==> config.mk <==
export PLATFORM = asap7
export DESIGN_NAME = uart_tx_dev
export DESIGN_NICKNAME = d
export VERILOG_FILES = /design/src/rtl/uart_tx_dev_pkg.sv /design/src/rtl/uart_tx_dev_sync_fifo.sv /design/src/rtl/uart_tx_dev.sv
export SDC_FILE = /design/constraint.sdc
export NUM_CORES = 1
export LEC_CHECK = 0
export BUFFER_PORTS_ARGS = -buffer_cell BUFx2_ASAP7_75t_R
export CORE_MARGIN = 1
export CORE_UTILIZATION = 61
export CORNER = TC
export CTS_BUF_LIST = BUFx4_ASAP7_75t_R
export DETAILED_ROUTE_END_ITERATION = 6
export GPL_ROUTABILITY_DRIVEN = 1
export PLACE_DENSITY = 0.84
export SYNTH_ARGS = -nofsm -noshare
export SYNTH_HDL_FRONTEND = slang
export SYNTH_HIERARCHICAL = 1
export SYNTH_MINIMUM_KEEP_SIZE = 0
export SYNTH_SLANG_ARGS = --single-unit
==> constraint.sdc <==
# times in ps, capacitances in fF
create_clock -name clk -period 640 [get_ports clk]
set_clock_uncertainty 20 [all_clocks]
set_input_delay 0 -clock clk [delete_from_list [all_inputs] [get_ports clk]]
set_output_delay 0 -clock clk [all_outputs]
set_load 5 [all_outputs]
==> src/rtl/uart_tx_dev_pkg.sv <==
// Shared definitions for the UART transmitter peripheral: register offsets,
// CTRL/STATUS bit positions and the TX state encoding.
package uart_tx_dev_pkg;

  localparam logic [1:0] UART_REG_CTRL   = 2'd0;
  localparam logic [1:0] UART_REG_DIV    = 2'd1;
  localparam logic [1:0] UART_REG_DATA   = 2'd2;
  localparam logic [1:0] UART_REG_STATUS = 2'd3;

  localparam int unsigned CTRL_TX_EN  = 0;
  localparam int unsigned CTRL_IRQ_EN = 1;

  localparam int unsigned STAT_BUSY    = 0;
  localparam int unsigned STAT_FULL    = 1;
  localparam int unsigned STAT_EMPTY   = 2;
  localparam int unsigned STAT_OVF     = 3;
  localparam int unsigned STAT_CNT_LSB = 8;

  typedef enum logic [1:0] {
    UART_ST_IDLE  = 2'd0,
    UART_ST_START = 2'd1,
    UART_ST_DATA  = 2'd2,
    UART_ST_STOP  = 2'd3
  } uart_state_e;

  // A zero divider would stall the baud counter, so it is stored as 1.
  function automatic logic [15:0] div_sanitize(input logic [15:0] v);
    return (v == '0) ? 16'd1 : v;
  endfunction

endpackage

==> src/rtl/uart_tx_dev_sync_fifo.sv <==
// Single-clock FIFO with occupancy count; push while full is accepted only
// when a pop happens in the same cycle.
module sync_fifo #(
  parameter int unsigned WIDTH = 8,
  parameter int unsigned DEPTH = 8
) (
  input  logic                     clk,
  input  logic                     rst_n,
  input  logic                     push,
  input  logic                     pop,
  input  logic [WIDTH-1:0]         wdata,
  output logic [WIDTH-1:0]         rdata,
  output logic [$clog2(DEPTH):0]   count,
  output logic                     full,
  output logic                     empty
);

  localparam int unsigned AW = $clog2(DEPTH);
  localparam int unsigned CW = AW + 1;

  logic [AW-1:0]    wr_ptr_q, wr_ptr_d;
  logic [AW-1:0]    rd_ptr_q, rd_ptr_d;
  logic [CW-1:0]    count_q, count_d;
  logic [WIDTH-1:0] mem_q [DEPTH];
  logic             do_push, do_pop;

  always_comb begin
    do_pop   = pop && (count_q != '0);
    do_push  = push && ((count_q != CW'(DEPTH)) || do_pop);
    wr_ptr_d = wr_ptr_q;
    rd_ptr_d = rd_ptr_q;
    count_d  = count_q;
    if (do_push) wr_ptr_d = wr_ptr_q + AW'(1);
    if (do_pop)  rd_ptr_d = rd_ptr_q + AW'(1);
    case ({do_push, do_pop})
      2'b10:   count_d = count_q + CW'(1);
      2'b01:   count_d = count_q - CW'(1);
      default: count_d = count_q;
    endcase
  end

  always_ff @(posedge clk or negedge rst_n) begin
    if (!rst_n) begin
      wr_ptr_q <= '0;
      rd_ptr_q <= '0;
      count_q  <= '0;
    end else begin
      wr_ptr_q <= wr_ptr_d;
      rd_ptr_q <= rd_ptr_d;
      count_q  <= count_d;
    end
  end

  always_ff @(posedge clk) begin
    if (do_push) mem_q[wr_ptr_q] <= wdata;
  end

  always_comb begin
    rdata = mem_q[rd_ptr_q];
    count = count_q;
    full  = (count_q == CW'(DEPTH));
    empty = (count_q == '0);
  end

endmodule

==> src/rtl/uart_tx_dev.sv <==
// Memory-mapped 8N1 UART transmitter: register decode, TX FIFO, baud
// counter, shift register and drained-queue level interrupt.
module uart_tx_dev
  import uart_tx_dev_pkg::*;
#(
  parameter int unsigned FIFO_DEPTH  = 8,
  parameter logic [15:0] DEFAULT_DIV = 16'd16
) (
  input  logic        clk,
  input  logic        reset,
  input  logic [29:0] Addr,
  input  logic        WE,
  input  logic [31:0] Din,
  output logic [31:0] Dout,
  output logic        IRQ,
  output logic        txd
);

  localparam int unsigned CW = $clog2(FIFO_DEPTH) + 1;

  uart_state_e   state_q, state_d;
  logic [1:0]    ctrl_q, ctrl_d;
  logic [15:0]   div_q, div_d;
  logic          ovf_q, ovf_d;
  logic [15:0]   period_q, period_d;
  logic [15:0]   baud_q, baud_d;
  logic [2:0]    bit_idx_q, bit_idx_d;
  logic [7:0]    shift_q, shift_d;
  logic          irq_q, irq_d;

  logic [1:0]    sel;
  logic          wr_ctrl, wr_div, wr_data, wr_status;
  logic          fifo_pop, fifo_full, fifo_empty;
  logic [7:0]    fifo_rdata;
  logic [CW-1:0] fifo_count;
  logic          start_ok, launch, baud_end;
  logic [31:0]   status;
  logic          unused_bits;

  sync_fifo #(
    .WIDTH (8),
    .DEPTH (FIFO_DEPTH)
  ) u_fifo (
    .clk   (clk),
    .rst_n (reset),
    .push  (wr_data),
    .pop   (fifo_pop),
    .wdata (Din[7:0]),
    .rdata (fifo_rdata),
    .count (fifo_count),
    .full  (fifo_full),
    .empty (fifo_empty)
  );

  always_comb begin
    unused_bits = ^{Addr[29:2], Din[31:16]};
    sel       = Addr[1:0];
    wr_ctrl   = WE && (sel == UART_REG_CTRL);
    wr_div    = WE && (sel == UART_REG_DIV);
    wr_data   = WE && (sel == UART_REG_DATA);
    wr_status = WE && (sel == UART_REG_STATUS);

    ctrl_d = ctrl_q;
    div_d  = div_q;
    ovf_d  = ovf_q;
    if (wr_ctrl)   ctrl_d = Din[1:0];
    if (wr_div)    div_d  = div_sanitize(Din[15:0]);
    if (wr_status) ovf_d  = 1'b0;
    if (wr_data && fifo_full && !fifo_pop) ovf_d = 1'b1;

    irq_d = ctrl_q[CTRL_IRQ_EN] && fifo_empty && (state_q == UART_ST_IDLE);
  end

  // One launch path serves both IDLE and the end of STOP, so back-to-back
  // frames reload the divider and pop without an idle cycle in between.
  always_comb begin
    state_d   = state_q;
    period_d  = period_q;
    baud_d    = baud_q;
    bit_idx_d = bit_idx_q;
    shift_d   = shift_q;
    fifo_pop  = 1'b0;
    launch    = 1'b0;
    txd       = 1'b1;
    start_ok  = ctrl_q[CTRL_TX_EN] && !fifo_empty;
    baud_end  = (baud_q == '0);

    unique case (state_q)
      UART_ST_IDLE: begin
        launch = start_ok;
      end
      UART_ST_START: begin
        txd = 1'b0;
        if (baud_end) begin
          state_d   = UART_ST_DATA;
          bit_idx_d = '0;
          baud_d    = period_q - 16'd1;
        end else begin
          baud_d = baud_q - 16'd1;
        end
      end
      UART_ST_DATA: begin
        txd = shift_q[0];
        if (baud_end) begin
          baud_d  = period_q - 16'd1;
          shift_d = {1'b0, shift_q[7:1]};
          if (bit_idx_q == 3'd7) state_d = UART_ST_STOP;
          else bit_idx_d = bit_idx_q + 3'd1;
        end else begin
          baud_d = baud_q - 16'd1;
        end
      end
      UART_ST_STOP: begin
        if (baud_end) begin
          if (start_ok) launch = 1'b1;
          else state_d = UART_ST_IDLE;
        end else begin
          baud_d = baud_q - 16'd1;
        end
      end
    endcase

    if (launch) begin
      fifo_pop = 1'b1;
      shift_d  = fifo_rdata;
      period_d = div_q;
      baud_d   = div_q - 16'd1;
      state_d  = UART_ST_START;
    end
  end

  always_ff @(posedge clk or negedge reset) begin
    if (!reset) begin
      state_q   <= UART_ST_IDLE;
      ctrl_q    <= '0;
      div_q     <= DEFAULT_DIV;
      ovf_q     <= 1'b0;
      period_q  <= DEFAULT_DIV;
      baud_q    <= '0;
      bit_idx_q <= '0;
      shift_q   <= '0;
      irq_q     <= 1'b0;
    end else begin
      state_q   <= state_d;
      ctrl_q    <= ctrl_d;
      div_q     <= div_d;
      ovf_q     <= ovf_d;
      period_q  <= period_d;
      baud_q    <= baud_d;
      bit_idx_q <= bit_idx_d;
      shift_q   <= shift_d;
      irq_q     <= irq_d;
    end
  end

  always_comb begin
    status = '0;
    status[STAT_BUSY]  = (state_q != UART_ST_IDLE);
    status[STAT_FULL]  = fifo_full;
    status[STAT_EMPTY] = fifo_empty;
    status[STAT_OVF]   = ovf_q;
    status[STAT_CNT_LSB +: 8] = {{(8-CW){1'b0}}, fifo_count};

    Dout = '0;
    if (reset) begin
      unique case (sel)
        UART_REG_CTRL:   Dout[1:0]  = ctrl_q;
        UART_REG_DIV:    Dout[15:0] = div_q;
        UART_REG_DATA:   Dout       = '0;
        UART_REG_STATUS: Dout       = status;
      endcase
    end
    IRQ = irq_q;
  end

endmodule

==> out/qor.json, run 1 <==
{
  "cts_tree": {"value": "built"},
  "clk_latency": {"value": 78, "unit": "ps"},
  "cell_internal_pwr": {"value": 611, "unit": "uW"},
  "path_clk_slew": {"value": 30, "unit": "ps"},
  "synth.largest_area_cell": {"value": "DFFASRHQNx1"},
  "timing_hold_violations_final": {"value": 0},
  "place_congestion": {"value": 0.575},
  "maxClockFrequency": {"value": 1830, "unit": "MHz"},
  "ff_latch_area": {"value": 47.1, "unit": "um^2"},
  "floorplan.die.width": {"value": 16, "unit": "um"},
  "floorplan.core_area": {"value": 192, "unit": "um^2"},
  "htree_levels": {"value": 4},
  "ff2ff_path_depth": {"value": 10},
  "post_cts.repair.setup_buffers": {"value": 0},
  "globalRouteTotalUtil": {"value": 11.7, "unit": "%"},
  "final-max-slew-violation-count": {"value": 0},
  "chipHeight": {"value": 16, "unit": "um"},
  "m3RoutedLength": {"value": 1.29, "unit": "mm"},
  "area_growth_syn_to_layout": {"value": 12.9, "unit": "%"},
  "sequentialPowerShare": {"value": 47.0, "unit": "%"},
  "maxCapViolations": {"value": 0},
  "timing.critical_path.required": {"value": 686, "unit": "ps"},
  "n_fill_cell": {"value": 906},
  "dr.pass1.iters": {"value": 4},
  "rsz_0062_raised_after_global_routing": {"value": "no"},
  "drt_iter0_drc": {"value": 281},
  "timing.critical_path.from": {"value": "u_fifo/count[0]$_DFFE_PN0P_"},
  "power_density": {"value": 7080, "unit": "nW/um^2"},
  "finalPower": {"value": 956, "unit": "uW"},
  "m2_length": {"value": 871, "unit": "um"},
  "synth_sequential_area_ratio": {"value": 39.4, "unit": "%"},
  "layout_worst_path_cycle_share": {"value": 85.5, "unit": "%"},
  "routed_wirelength": {"value": 2.48, "unit": "mm"},
  "pwr-share-comb": {"value": 34.3, "unit": "%"},
  "arrival": {"value": 593, "unit": "ps"},
  "dp_hpwl": {"value": 1.60, "unit": "mm"},
  "synth-seq-cells": {"value": 139},
  "cts_buffer_depth": {"value": 2},
  "diodes": {"value": 0},
  "switchingPower": {"value": 345, "unit": "uW"},
  "postRouteAntennaNets": {"value": 0},
  "vias": {"value": 8740},
  "syn_inst": {"value": 906},
  "synth.area.top_cells": {"value": "DFFASRHQNx1, DFFHQNx1, AO21x1"},
  "max-vdd-ir-drop": {"value": 2.17, "unit": "mV"},
  "swShare": {"value": 36.0, "unit": "%"},
  "aggregate_global_routing_overflow": {"value": 0},
  "total_leakage_power": {"value": 0.105, "unit": "uW"},
  "placement.setup.worst_slack": {"value": 98.8, "unit": "ps"},
  "setup.worst_path.start_class": {"value": "register"},
  "first_pass_grt_wire_length": {"value": 3.90, "unit": "mm"},
  "path_class": {"value": "register to register"},
  "worst_setup_path_end_kind": {"value": "register"},
  "outcome": {"value": "complete, no violations"},
  "vias_in_the_first_global_route": {"value": 7797},
  "m4RoutedLength": {"value": 250, "unit": "um"},
  "multi_input_area": {"value": 61.7, "unit": "um^2"},
  "min_period": {"value": 547, "unit": "ps"},
  "wl_per_cell": {"value": 2.08, "unit": "um"},
  "setup.reg_to_reg.worst_slack": {"value": 93, "unit": "ps"},
  "initial_core_util": {"value": 62.3, "unit": "%"},
  "worstMarginPinSlew": {"value": 271, "unit": "ps"},
  "layout-drive-gt1-share": {"value": 33.3, "unit": "%"},
  "number_of_distinct_library_cells_after_synthesis": {"value": 49},
  "layout_setup_ws": {"value": 92.8, "unit": "ps"},
  "reg2reg_from": {"value": "u_fifo/count[0]$_DFFE_PN0P_"},
  "clockRootBuffer": {"value": "BUFx4"},
  "io_buffer_count": {"value": 38},
  "tritoncts.num_buffers": {"value": 17},
  "top_level_ports": {"value": 99},
  "netlist.area_leader.share": {"value": 23.8, "unit": "%"},
  "finalSetupViolCount": {"value": 0},
  "number_of_design_rule_violations_left_after_detail_routing": {"value": 0},
  "number_of_nets_in_the_final_layout": {"value": 1146},
  "timing.critical_path.fanout_max": {"value": 35},
  "clkPwrFrac": {"value": 18.7, "unit": "%"},
  "numClockSinks": {"value": 139},
  "worstHoldPathType": {"value": "primary input to async pin"},
  "die_area": {"value": 256, "unit": "um^2"},
  "synthesis.area_per_instance": {"value": 0.132, "unit": "um^2"},
  "yosys_warnings": {"value": 33},
  "fin_setup_tns": {"value": 0, "unit": "ps"},
  "grt_start_max_net_pins": {"value": 56},
  "timing.rr.end": {"value": "u_fifo/mem_q[6][5]$_DFFE_PP_"},
  "floorplan.rows": {"value": 51},
  "slew_headroom": {"value": 15.4, "unit": "%"},
  "avgViaCountPerCell": {"value": 7.31},
  "mappedNetlistArea": {"value": 120, "unit": "um^2"}
}
-- cell families after synthesis --
family / after synthesis / share of synthesized area (%)
and+or+nand+nor: 294 / 23.2
AOI/OAI and AO/OA: 247 / 21.5
buffers and inverters: 172 / 8.94
DFF: 139 / 39.4
xor gates and xnor gates: 50 / 6.71
other: 3 / 0.110
adders and majority gates: 1 / 0.171
-- worst max-delay path by stage --
stage | depth (start not counted) | slack [ps] | endpoint
after CTS | 10 | 100 | u_fifo/mem_q[6][5]$_DFFE_PP_
after floorplan | 13 | 98 | u_fifo/count[1]$_DFFE_PN0P_
after detailed placement | 10 | 99 | u_fifo/mem_q[6][5]$_DFFE_PP_
after global routing | 10 | 80 | u_fifo/mem_q[6][5]$_DFFE_PP_
final | 10 | 93 | u_fifo/mem_q[6][5]$_DFFE_PP_
after global placement | 10 | 101 | u_fifo/mem_q[6][6]$_DFFE_PP_
-- layer usage --
metal	track usage (%)	vias to the layer above	share of wire, %
M1	-	3324	-
M2	26.9	4735	35
M3	24.4	597	52
M4	2.25	84	10
M5	3.33	0	3.0
M6	0	0	0
M7	0	-	0
-- sequential cells by signal (all words and copies together) (netlist names) --
signal,cells
ctrl_q,2
baud_q,16
bit_idx_q,3
IRQ,1
u_fifo/rd_ptr_q,3
u_fifo/count,4
shift_q,8
u_fifo/mem_q,64
div_q,16
state_q,2
ovf_q,1
period_q,16
u_fifo/wr_ptr_q,3
-- cells in the final DEF (no fill, tap or decap), drive strengths merged, types with 2 or more instances in the layout --
cell type,netlist,layout
AND2,38,38
AND3,77,77
AND4,26,26
AND5,8,8
AO21,117,117
AO221,2,2
AO32,3,3
AOI21,25,25
AOI22,3,3
BUF,75,159
CKINVDC,0,6
DFFASRHQN,75,75
DFFHQN,64,64
INV,97,106
NAND2,63,63
NAND3,3,3
NOR2,48,48
OA21,29,29
OA211,44,44
OAI21,9,9
OAI22,10,10
OR2,6,6
OR3,15,15
OR4,7,7
OR5,3,3
TIEHI,2,75
TIELO,1,16
XNOR2,32,32
XOR2,18,18
-- power groups by stage --
stage	registers, uW	logic, uW	clock network [uW]
final	449	328	179
after global routing	454	342	188
after CTS	448	324	179
after detailed placement	458	308	0
after global placement	457	305	0
after floorplan	429	312	0
-- synth_stat cells (all sizes together) --
cell	instances
INV	97
AO32	3
OAI21	9
AOI21	25
NOR2	48
OA222	1
DFFHQN	64
AOI221	1
DFFASRHQN	75
AOI22	3
OR4	7
OAI22	10
OR2	6
NAND2	63
OR5	3
AOI211	1
FA	1
AND4	26
AND5	8
BUF	75
AND3	77
OA21	29
OA211	44
TIEHI	2
AND2	38
OA22	1
XNOR2	32
TIELO	1
XOR2	18
AO22	1
AO221	2
AO21	117
NAND3	3
OR3	15
-- critical path, cell delays in order, from the launching register on --
cell	delay [ps]
DFFASRHQNx1	93
AND4x2	59
NOR2x1	29
AND2x2	33
OAI21x1	10
INVx2	11
BUFx3	49
OR2x6	45
OA211x2	74
NAND3x1	67
AO21x2	36
-- stage by stage --
step / instances / instance area, um^2 / hold WS (ps) / utilization, %
3_5_place_dp: 1064 / 123 / 2.05 / 64.2
3_3_place_gp: 1064 / 123 / 2.04 / 64.2
6_report: 1195 / 135 / 5.02 / 70.4
2_1_floorplan: 994 / 123 / -46.7 / -
5_1_grt: 1195 / 135 / 2.35 / 70.4
4_1_cts: 1194 / 135 / 0.0384 / 70.3
-- repair_timing --
item	4_1_cts	5_1_grt
hold buffers	98	1
setup endpoints to repair	0	0
gates resized for setup	0	0
endpoints found under the hold margin	104	2
-- layout make-up --
class,count,share of cell area (%)
timing repair buffer,142,7.72
clock inverter,15,2.13
sequential,139,34.9
multi-input combinational,592,45.7
tie,91,2.95
inverter,97,3.17
tap,102,2.20
clock buffer,17,1.28
No activity file was read; power rests on OpenSTA's default activity.
==> run 2: changes to the inputs <==
--- a/config.mk
+++ b/config.mk
@@ -13,6 +13,8 @@
 export DETAILED_ROUTE_END_ITERATION = 6
 export GPL_ROUTABILITY_DRIVEN = 1
 export PLACE_DENSITY = 0.84
+export RECOVER_POWER = 50
+export SLEW_MARGIN = 20
 export SYNTH_ARGS = -nofsm -noshare
 export SYNTH_HDL_FRONTEND = slang
 export SYNTH_HIERARCHICAL = 1
==> constraint.sdc (replaced) <==
# times in ps, capacitances in fF
create_clock -name clk -period 590 [get_ports clk]
set_clock_uncertainty 20 [all_clocks]
set_input_delay 0 -clock clk [delete_from_list [all_inputs] [get_ports clk]]
set_output_delay 0 -clock clk [all_outputs]
set_load 5 [all_outputs]
==> run 2 against run 1 <==
Against the previous run: first-iteration DRC count down 23%; sequential share of layout area about the same; final cell count up 0.42%; hold slack better by 1.4 ps; total power up 9.2%; worst setup slack worse by 56 ps; global-route usage up 0.23 points; routed wire length up 2.7%; critical path depth unchanged; sequential power up 8.5%; highest routed layer unchanged; critical endpoint is now u_fifo/mem_q[6][6]$_DFFE_PP_; via count up 1.6%; critical path type unchanged; non-clock buffer count up 5.
==> out/qor.json, run 2 (synthesis gave the netlist of run 1 again) <==
{
  "finalSetupViolCount": {"value": 0},
  "layout_setup_ws": {"value": 36.6, "unit": "ps"},
  "final-max-slew-violation-count": {"value": 0},
  "globalRoutem3Util": {"value": 25.8, "unit": "%"},
  "postRouteAntennaNets": {"value": 0},
  "critical_path.cell_chain": {"value": "AND4x1, NOR2x1, AND2x2, OAI21x1, INVx2, BUFx3, OR2x6, OA211x2, NAND3x1, AO21x2"},
  "highest_delay_cell_along_the_critical_path": {"value": "DFFASRHQNx1"},
  "aggregate_global_routing_overflow": {"value": 0},
  "m3RoutedLength": {"value": 1.33, "unit": "mm"},
  "placedCellCount": {"value": 1066},
  "cts_buffer_depth": {"value": 2},
  "io_buffer_count": {"value": 38},
  "max-vdd-ir-drop": {"value": 2.35, "unit": "mV"},
  "die_area": {"value": 256, "unit": "um^2"},
  "grt_start_max_net_pins": {"value": 56},
  "floorplan.core_area": {"value": 192, "unit": "um^2"},
  "drt_iter0_drc": {"value": 217},
  "floorplan.rows": {"value": 51},
  "htree_levels": {"value": 4},
  "global_route.usage.m4": {"value": 2.72, "unit": "%"},
  "vias": {"value": 8876},
  "vias_in_the_first_global_route": {"value": 7932},
  "layout_common_cells": {"value": "BUFx2, AO21x1, INVx1"},
  "cts_tree": {"value": "built"},
  "fin_setup_tns": {"value": 0, "unit": "ps"},
  "routed_wirelength": {"value": 2.55, "unit": "mm"},
  "largest_register_ff_count": {"value": 64},
  "layout-drive-gt1-share": {"value": 33.4, "unit": "%"},
  "clk_latency": {"value": 78, "unit": "ps"},
  "first_pass_grt_wire_length": {"value": 3.99, "unit": "mm"},
  "diodes": {"value": 0},
  "setup.worst_path.start_class": {"value": "register"},
  "largest-register": {"value": "u_fifo/mem_q"},
  "post_cts.repair.setup_buffers": {"value": 0},
  "rsz_0062_raised_after_global_routing": {"value": "no"},
  "path_class": {"value": "register to register"},
  "maxClockFrequency": {"value": 1810, "unit": "MHz"},
  "grt_busiest_layer": {"value": "M2"},
  "timing.critical_path.required": {"value": 636, "unit": "ps"},
  "worstMarginPinSlew": {"value": 253, "unit": "ps"},
  "initial_core_util": {"value": 62.3, "unit": "%"},
  "timing.critical_path.fanout_max": {"value": 35},
  "power_density": {"value": 7720, "unit": "nW/um^2"},
  "number_of_design_rule_violations_left_after_detail_routing": {"value": 0},
  "clockRootBuffer": {"value": "BUFx4"},
  "layout_worst_path_cycle_share": {"value": 93.8, "unit": "%"},
  "dr.pass1.iters": {"value": 4},
  "numClockSinks": {"value": 139},
  "m4RoutedLength": {"value": 262, "unit": "um"},
  "placement.setup.worst_slack": {"value": 51.9, "unit": "ps"},
  "tritoncts.num_buffers": {"value": 17},
  "area_growth_syn_to_layout": {"value": 13.1, "unit": "%"},
  "layout.cells.most_common": {"value": "BUFx2"},
  "layout.cells.non_filler": {"value": 1200},
  "top_level_ports": {"value": 99},
  "n_fill_cell": {"value": 882},
  "timing_hold_violations_final": {"value": 0},
  "maxCapViolations": {"value": 0},
  "globalRouteTotalUtil": {"value": 11.9, "unit": "%"},
  "grt.m2_usage": {"value": 26.2, "unit": "%"},
  "arrival": {"value": 600, "unit": "ps"},
  "floorplan.die.width": {"value": 16, "unit": "um"},
  "min_period": {"value": 553, "unit": "ps"},
  "dp_hpwl": {"value": 1.63, "unit": "mm"},
  "worstHoldPathType": {"value": "primary input to register"},
  "cp_peak_stage_delay": {"value": 93, "unit": "ps"},
  "slew_headroom": {"value": 21.0, "unit": "%"},
  "total_leakage_power": {"value": 0.106, "unit": "uW"},
  "chipHeight": {"value": 16, "unit": "um"},
  "place_congestion": {"value": 0.569},
  "outcome": {"value": "complete, no violations"},
  "wl_per_cell": {"value": 2.13, "unit": "um"},
  "path_clk_slew": {"value": 27, "unit": "ps"},
  "worst_setup_path_end_kind": {"value": "register"},
  "avgViaCountPerCell": {"value": 7.40},
  "m2_length": {"value": 872, "unit": "um"},
  "number_of_nets_in_the_final_layout": {"value": 1151}
}
-- run 2: final timing paths --
| check | startpoint | end | slack [ps] | depth (start not counted) |
|---|---|---|---|---|
| max | u_fifo/count[0]$_DFFE_PN0P_ | u_fifo/mem_q[6][6]$_DFFE_PP_ | 37 | 10 |
| min | Din[15] | div_q[15]$_DFFE_PN0P_ | 6 | 7 |
| max reg2reg | u_fifo/count[0]$_DFFE_PN0P_ | u_fifo/mem_q[6][6]$_DFFE_PP_ | 37 | 10 |
| min reg2reg | shift_q[1]$_DFFE_PN0P_ | shift_q[1]$_DFFE_PN0P_ | 39 | 1 |
| max in group asynchronous | reset | period_q[4]$_DFFE_PN1P_ | 423 | 5 |
| min in group asynchronous | reset | div_q[8]$_DFFE_PN0P_ | 8 | 6 |
-- run 2: metrics by stage --
stage          hold WS (ps)  total power (uW)  instance area [um^2]  utilization [%]
6_report               6.43              1040                   135             70.5
5_1_grt                3.81              1070                   135             70.5
4_1_cts                2.45              1040                   136             70.6
3_5_place_dp          0.391               833                   123             64.4
3_3_place_gp          0.871               827                   123             64.2
2_1_floorplan         -46.7               803                   123                -
-- run 2: routing by layer --
metal | up-vias | share of wire, %
M1 | 3334 | -
M2 | 4824 | 34
M3 | 646 | 52
M4 | 72 | 10
M5 | 0 | 3.4
M6 | 0 | 0
M7 | - | 0
-- run 2: layout make-up --
cell class / count / area [um^2] / area share, %
Clock buffer: 18 / 1.84 / 1.36
Clock inverter: 14 / 2.77 / 2.05
Inverter: 97 / 4.29 / 3.17
Multi-Input combinational cell: 592 / 61.5 / 45.5
Sequential cell: 139 / 47.1 / 34.8
Tap cell: 102 / 2.97 / 2.20
Tie cell: 91 / 3.98 / 2.94
Timing Repair Buffer: 147 / 10.8 / 7.97
-- run 2: worst max-delay path: cells and delay by family (launching register included) --
family / cells / cell delay [ps]
flip-flops: 1 / 93
AND/OR/NAND/NOR: 5 / 236
AO/OA/AOI/OAI: 3 / 117
buffers and inverters: 2 / 64
-- run 2: where the power goes --
group	internal, uW	total, uW	switching (uW)
Clock	71.3	198	126
Sequential	401	487	86.5
Combinational	194	359	165
Total	666	1040	378
-- run 2: repair_timing --
item	CTS	global route
gates resized for setup	0	0
hold buffers	102	0
hold endpoints to repair	105	0
==> run 3: changes to the inputs <==
==> constraint.sdc (replaced) <==
# times in ps, capacitances in fF
create_clock -name clk -period 535 [get_ports clk]
set_clock_uncertainty 20 [all_clocks]
set_input_delay 0 -clock clk [delete_from_list [all_inputs] [get_ports clk]]
set_output_delay 0 -clock clk [all_outputs]
set_load 5 [all_outputs]
==> run 3 against run 2 <==
Against the previous run: combinational power is 14% higher; sequential share of layout area is 0.20 points higher; sequential power is 8.6% higher; worst setup slack worse by 20 ps; via count is 1.2% higher; fmax is 6.8% higher; die area stayed put; clock power is 4% higher; sequential cell count stayed put; final cell count is 0.25% higher; critical path type unchanged; highest routed layer unchanged.
==> out/qor.json, run 3 (synthesis gave the netlist of run 1 again) <==
{
  "cell_internal_pwr": {"value": 739, "unit": "uW"},
  "timing.rr.end": {"value": "u_fifo/count[1]$_DFFE_PN0P_"},
  "power_density": {"value": 8500, "unit": "nW/um^2"},
  "swShare": {"value": 35.3, "unit": "%"},
  "timing.critical_path.fanout_max": {"value": 10},
  "largest_register_ff_count": {"value": 64},
  "setup.reg_to_reg.worst_slack": {"value": 17, "unit": "ps"},
  "aggregate_global_routing_overflow": {"value": 0},
  "layout-drive-gt1-share": {"value": 33.8, "unit": "%"},
  "arrival": {"value": 554, "unit": "ps"},
  "min_delay_path_depth": {"value": 7},
  "floorplan.die.width": {"value": 16, "unit": "um"},
  "wl_per_cell": {"value": 2.16, "unit": "um"},
  "area_growth_syn_to_layout": {"value": 12.4, "unit": "%"},
  "vias": {"value": 8984},
  "post_cts_resize_count": {"value": 0},
  "avgViaCountPerCell": {"value": 7.47},
  "clkPwrFrac": {"value": 17.9, "unit": "%"},
  "dr.pass1.iters": {"value": 4},
  "htree_levels": {"value": 4},
  "min_period": {"value": 518, "unit": "ps"},
  "maxCapViolations": {"value": 0},
  "timing.critical_path.required": {"value": 571, "unit": "ps"},
  "final-max-slew-violation-count": {"value": 0},
  "maxClockFrequency": {"value": 1930, "unit": "MHz"},
  "clk_latency": {"value": 79, "unit": "ps"},
  "timing.critical_path.from": {"value": "baud_q[0]$_DFFE_PN0P_"},
  "first_pass_grt_wire_length": {"value": 4.05, "unit": "mm"},
  "ff2ff_path_depth": {"value": 11},
  "placement.cell_area": {"value": 124, "unit": "um^2"},
  "number_of_design_rule_violations_left_after_detail_routing": {"value": 0},
  "worst_setup_path_end_kind": {"value": "register"},
  "fin_setup_tns": {"value": 0, "unit": "ps"},
  "cts_tree": {"value": "built"},
  "routed_wirelength": {"value": 2.59, "unit": "mm"},
  "post_cts.repair.setup_buffers": {"value": 0},
  "grt_start_max_net_pins": {"value": 54},
  "dp_hpwl": {"value": 1.65, "unit": "mm"},
  "outcome": {"value": "complete, no violations"},
  "floorplan.rows": {"value": 51},
  "slew_headroom": {"value": 21.0, "unit": "%"},
  "fin_area": {"value": 134, "unit": "um^2"},
  "switchingPower": {"value": 404, "unit": "uW"},
  "top_level_ports": {"value": 99},
  "place_congestion": {"value": 0.583},
  "setup.worst_path.start_class": {"value": "register"},
  "max-vdd-ir-drop": {"value": 2.50, "unit": "mV"},
  "clockRootBuffer": {"value": "BUFx4"},
  "drt_iter0_drc": {"value": 262},
  "cts_buffer_depth": {"value": 2},
  "worst_hold_path.endpoint": {"value": "div_q[12]$_DFFE_PN0P_"},
  "largest-register": {"value": "u_fifo/mem_q"},
  "diodes": {"value": 0},
  "reg2reg_from": {"value": "baud_q[0]$_DFFE_PN0P_"},
  "timing_hold_violations_final": {"value": 0},
  "finalPower": {"value": 1140, "unit": "uW"},
  "die_area": {"value": 256, "unit": "um^2"},
  "numClockSinks": {"value": 139},
  "vias_in_the_first_global_route": {"value": 8132},
  "tritoncts.num_buffers": {"value": 17},
  "path_clk_slew": {"value": 27, "unit": "ps"},
  "number_of_nets_in_the_final_layout": {"value": 1154},
  "n_fill_cell": {"value": 919},
  "layout.cells.most_common": {"value": "BUFx2"},
  "total_leakage_power": {"value": 0.106, "unit": "uW"},
  "chipHeight": {"value": 16, "unit": "um"},
  "min_from": {"value": "Din[12]"},
  "layout_worst_path_cycle_share": {"value": 96.9, "unit": "%"},
  "finalSetupViolCount": {"value": 0},
  "rsz_0062_raised_after_global_routing": {"value": "no"},
  "worst_hold_slack": {"value": 6.76, "unit": "ps"},
  "globalRouteTotalUtil": {"value": 12.1, "unit": "%"},
  "floorplan.core_area": {"value": 192, "unit": "um^2"},
  "worstHoldPathType": {"value": "primary input to register"},
  "worstMarginPinSlew": {"value": 253, "unit": "ps"},
  "postRouteAntennaNets": {"value": 0},
  "initial_core_util": {"value": 62.3, "unit": "%"},
  "pwr-share-comb": {"value": 35.9, "unit": "%"},
  "path_class": {"value": "register to register"},
  "io_buffer_count": {"value": 38},
  "sequentialPowerShare": {"value": 46.2, "unit": "%"},
  "layout_common_cells": {"value": "BUFx2, AO21x1, INVx1"}
}
## run 3: changes by cell type in the layout (fill, tap and decap cells not counted), sizes merged
| cell | change |
|---|---|
| BUF | +5 |
| CKINVDC | -5 |
| INV | +3 |
## run 3: how the worst max path moves through the flow
stage,endpoint,cells after the start,slack (ps)
after global placement,u_fifo/count[1]$_DFFE_PN0P_,11,43
after detailed placement,u_fifo/count[1]$_DFFE_PN0P_,11,36
after global routing,u_fifo/count[1]$_DFFE_PN0P_,11,1
after CTS,u_fifo/count[1]$_DFFE_PN0P_,11,35
after floorplan,u_fifo/count[1]$_DFFE_PN0P_,13,2
final,u_fifo/count[1]$_DFFE_PN0P_,11,17
## run 3: routing by layer
| layer | track usage, % | wire [um] | share of wire, % | vias to the layer above |
|---|---|---|---|---|
| M4 | 2.43 | 278 | 11 | 96 |
| M3 | 26.0 | 1350 | 52 | 735 |
| M5 | 4.02 | 102 | 3.9 | 0 |
| M6 | 0 | 0 | 0 | 0 |
| M2 | 26.5 | 867 | 33 | 4813 |
| M7 | 0 | 0 | 0 | - |
| M1 | - | - | - | 3340 |
## run 3: final cells by class
type / instances / area, um^2 / area share [%]
clock inverter: 12 / 1.34 / 0.998
clock buffer: 20 / 2.04 / 1.52
multi-input combinational: 592 / 61.7 / 45.9
timing repair buffer: 150 / 11.1 / 8.22
tie: 91 / 3.98 / 2.96
inverter: 97 / 4.29 / 3.19
tap: 102 / 2.97 / 2.21
sequential: 139 / 47.1 / 35.0
## run 3: worst max-delay path, stage by stage, from the launching register on
cell,delay (ps)
DFFASRHQNx1,80
AND5x2,61
AND5x2,57
OAI21x1,20
INVx2,15
INVx1,22
OR2x2,38
NOR2x1,23
FAx1,83
AND4x2,37
AO21x1,24
AOI221x1,14
## run 3: power by group through the flow
| stage | Clock (uW) | Combinational (uW) | Sequential [uW] |
|---|---|---|---|
| CTS | 203 | 404 | 527 |
| floorplan | 0 | 373 | 513 |
| detailed placement | 0 | 384 | 539 |
| finish | 205 | 410 | 529 |
| global placement | 0 | 378 | 538 |
| global route | 213 | 425 | 534 |
## run 3: repair_timing
item	4_1_cts	5_1_grt
hold buffers	99	0
setup endpoints to repair	0	0
endpoints found under the hold margin	105	0
## run 3: stage by stage
stage / instances / utilization (%) / worst slack, ps
final: 1203 / 70.1 / 16.8
after global routing: 1203 / 70.1 / 1.35
after detailed placement: 1072 / 64.6 / 36.0
after CTS: 1203 / 70.2 / 34.8
after global placement: 1070 / 64.5 / 42.9
after floorplan: 994 / - / 1.75
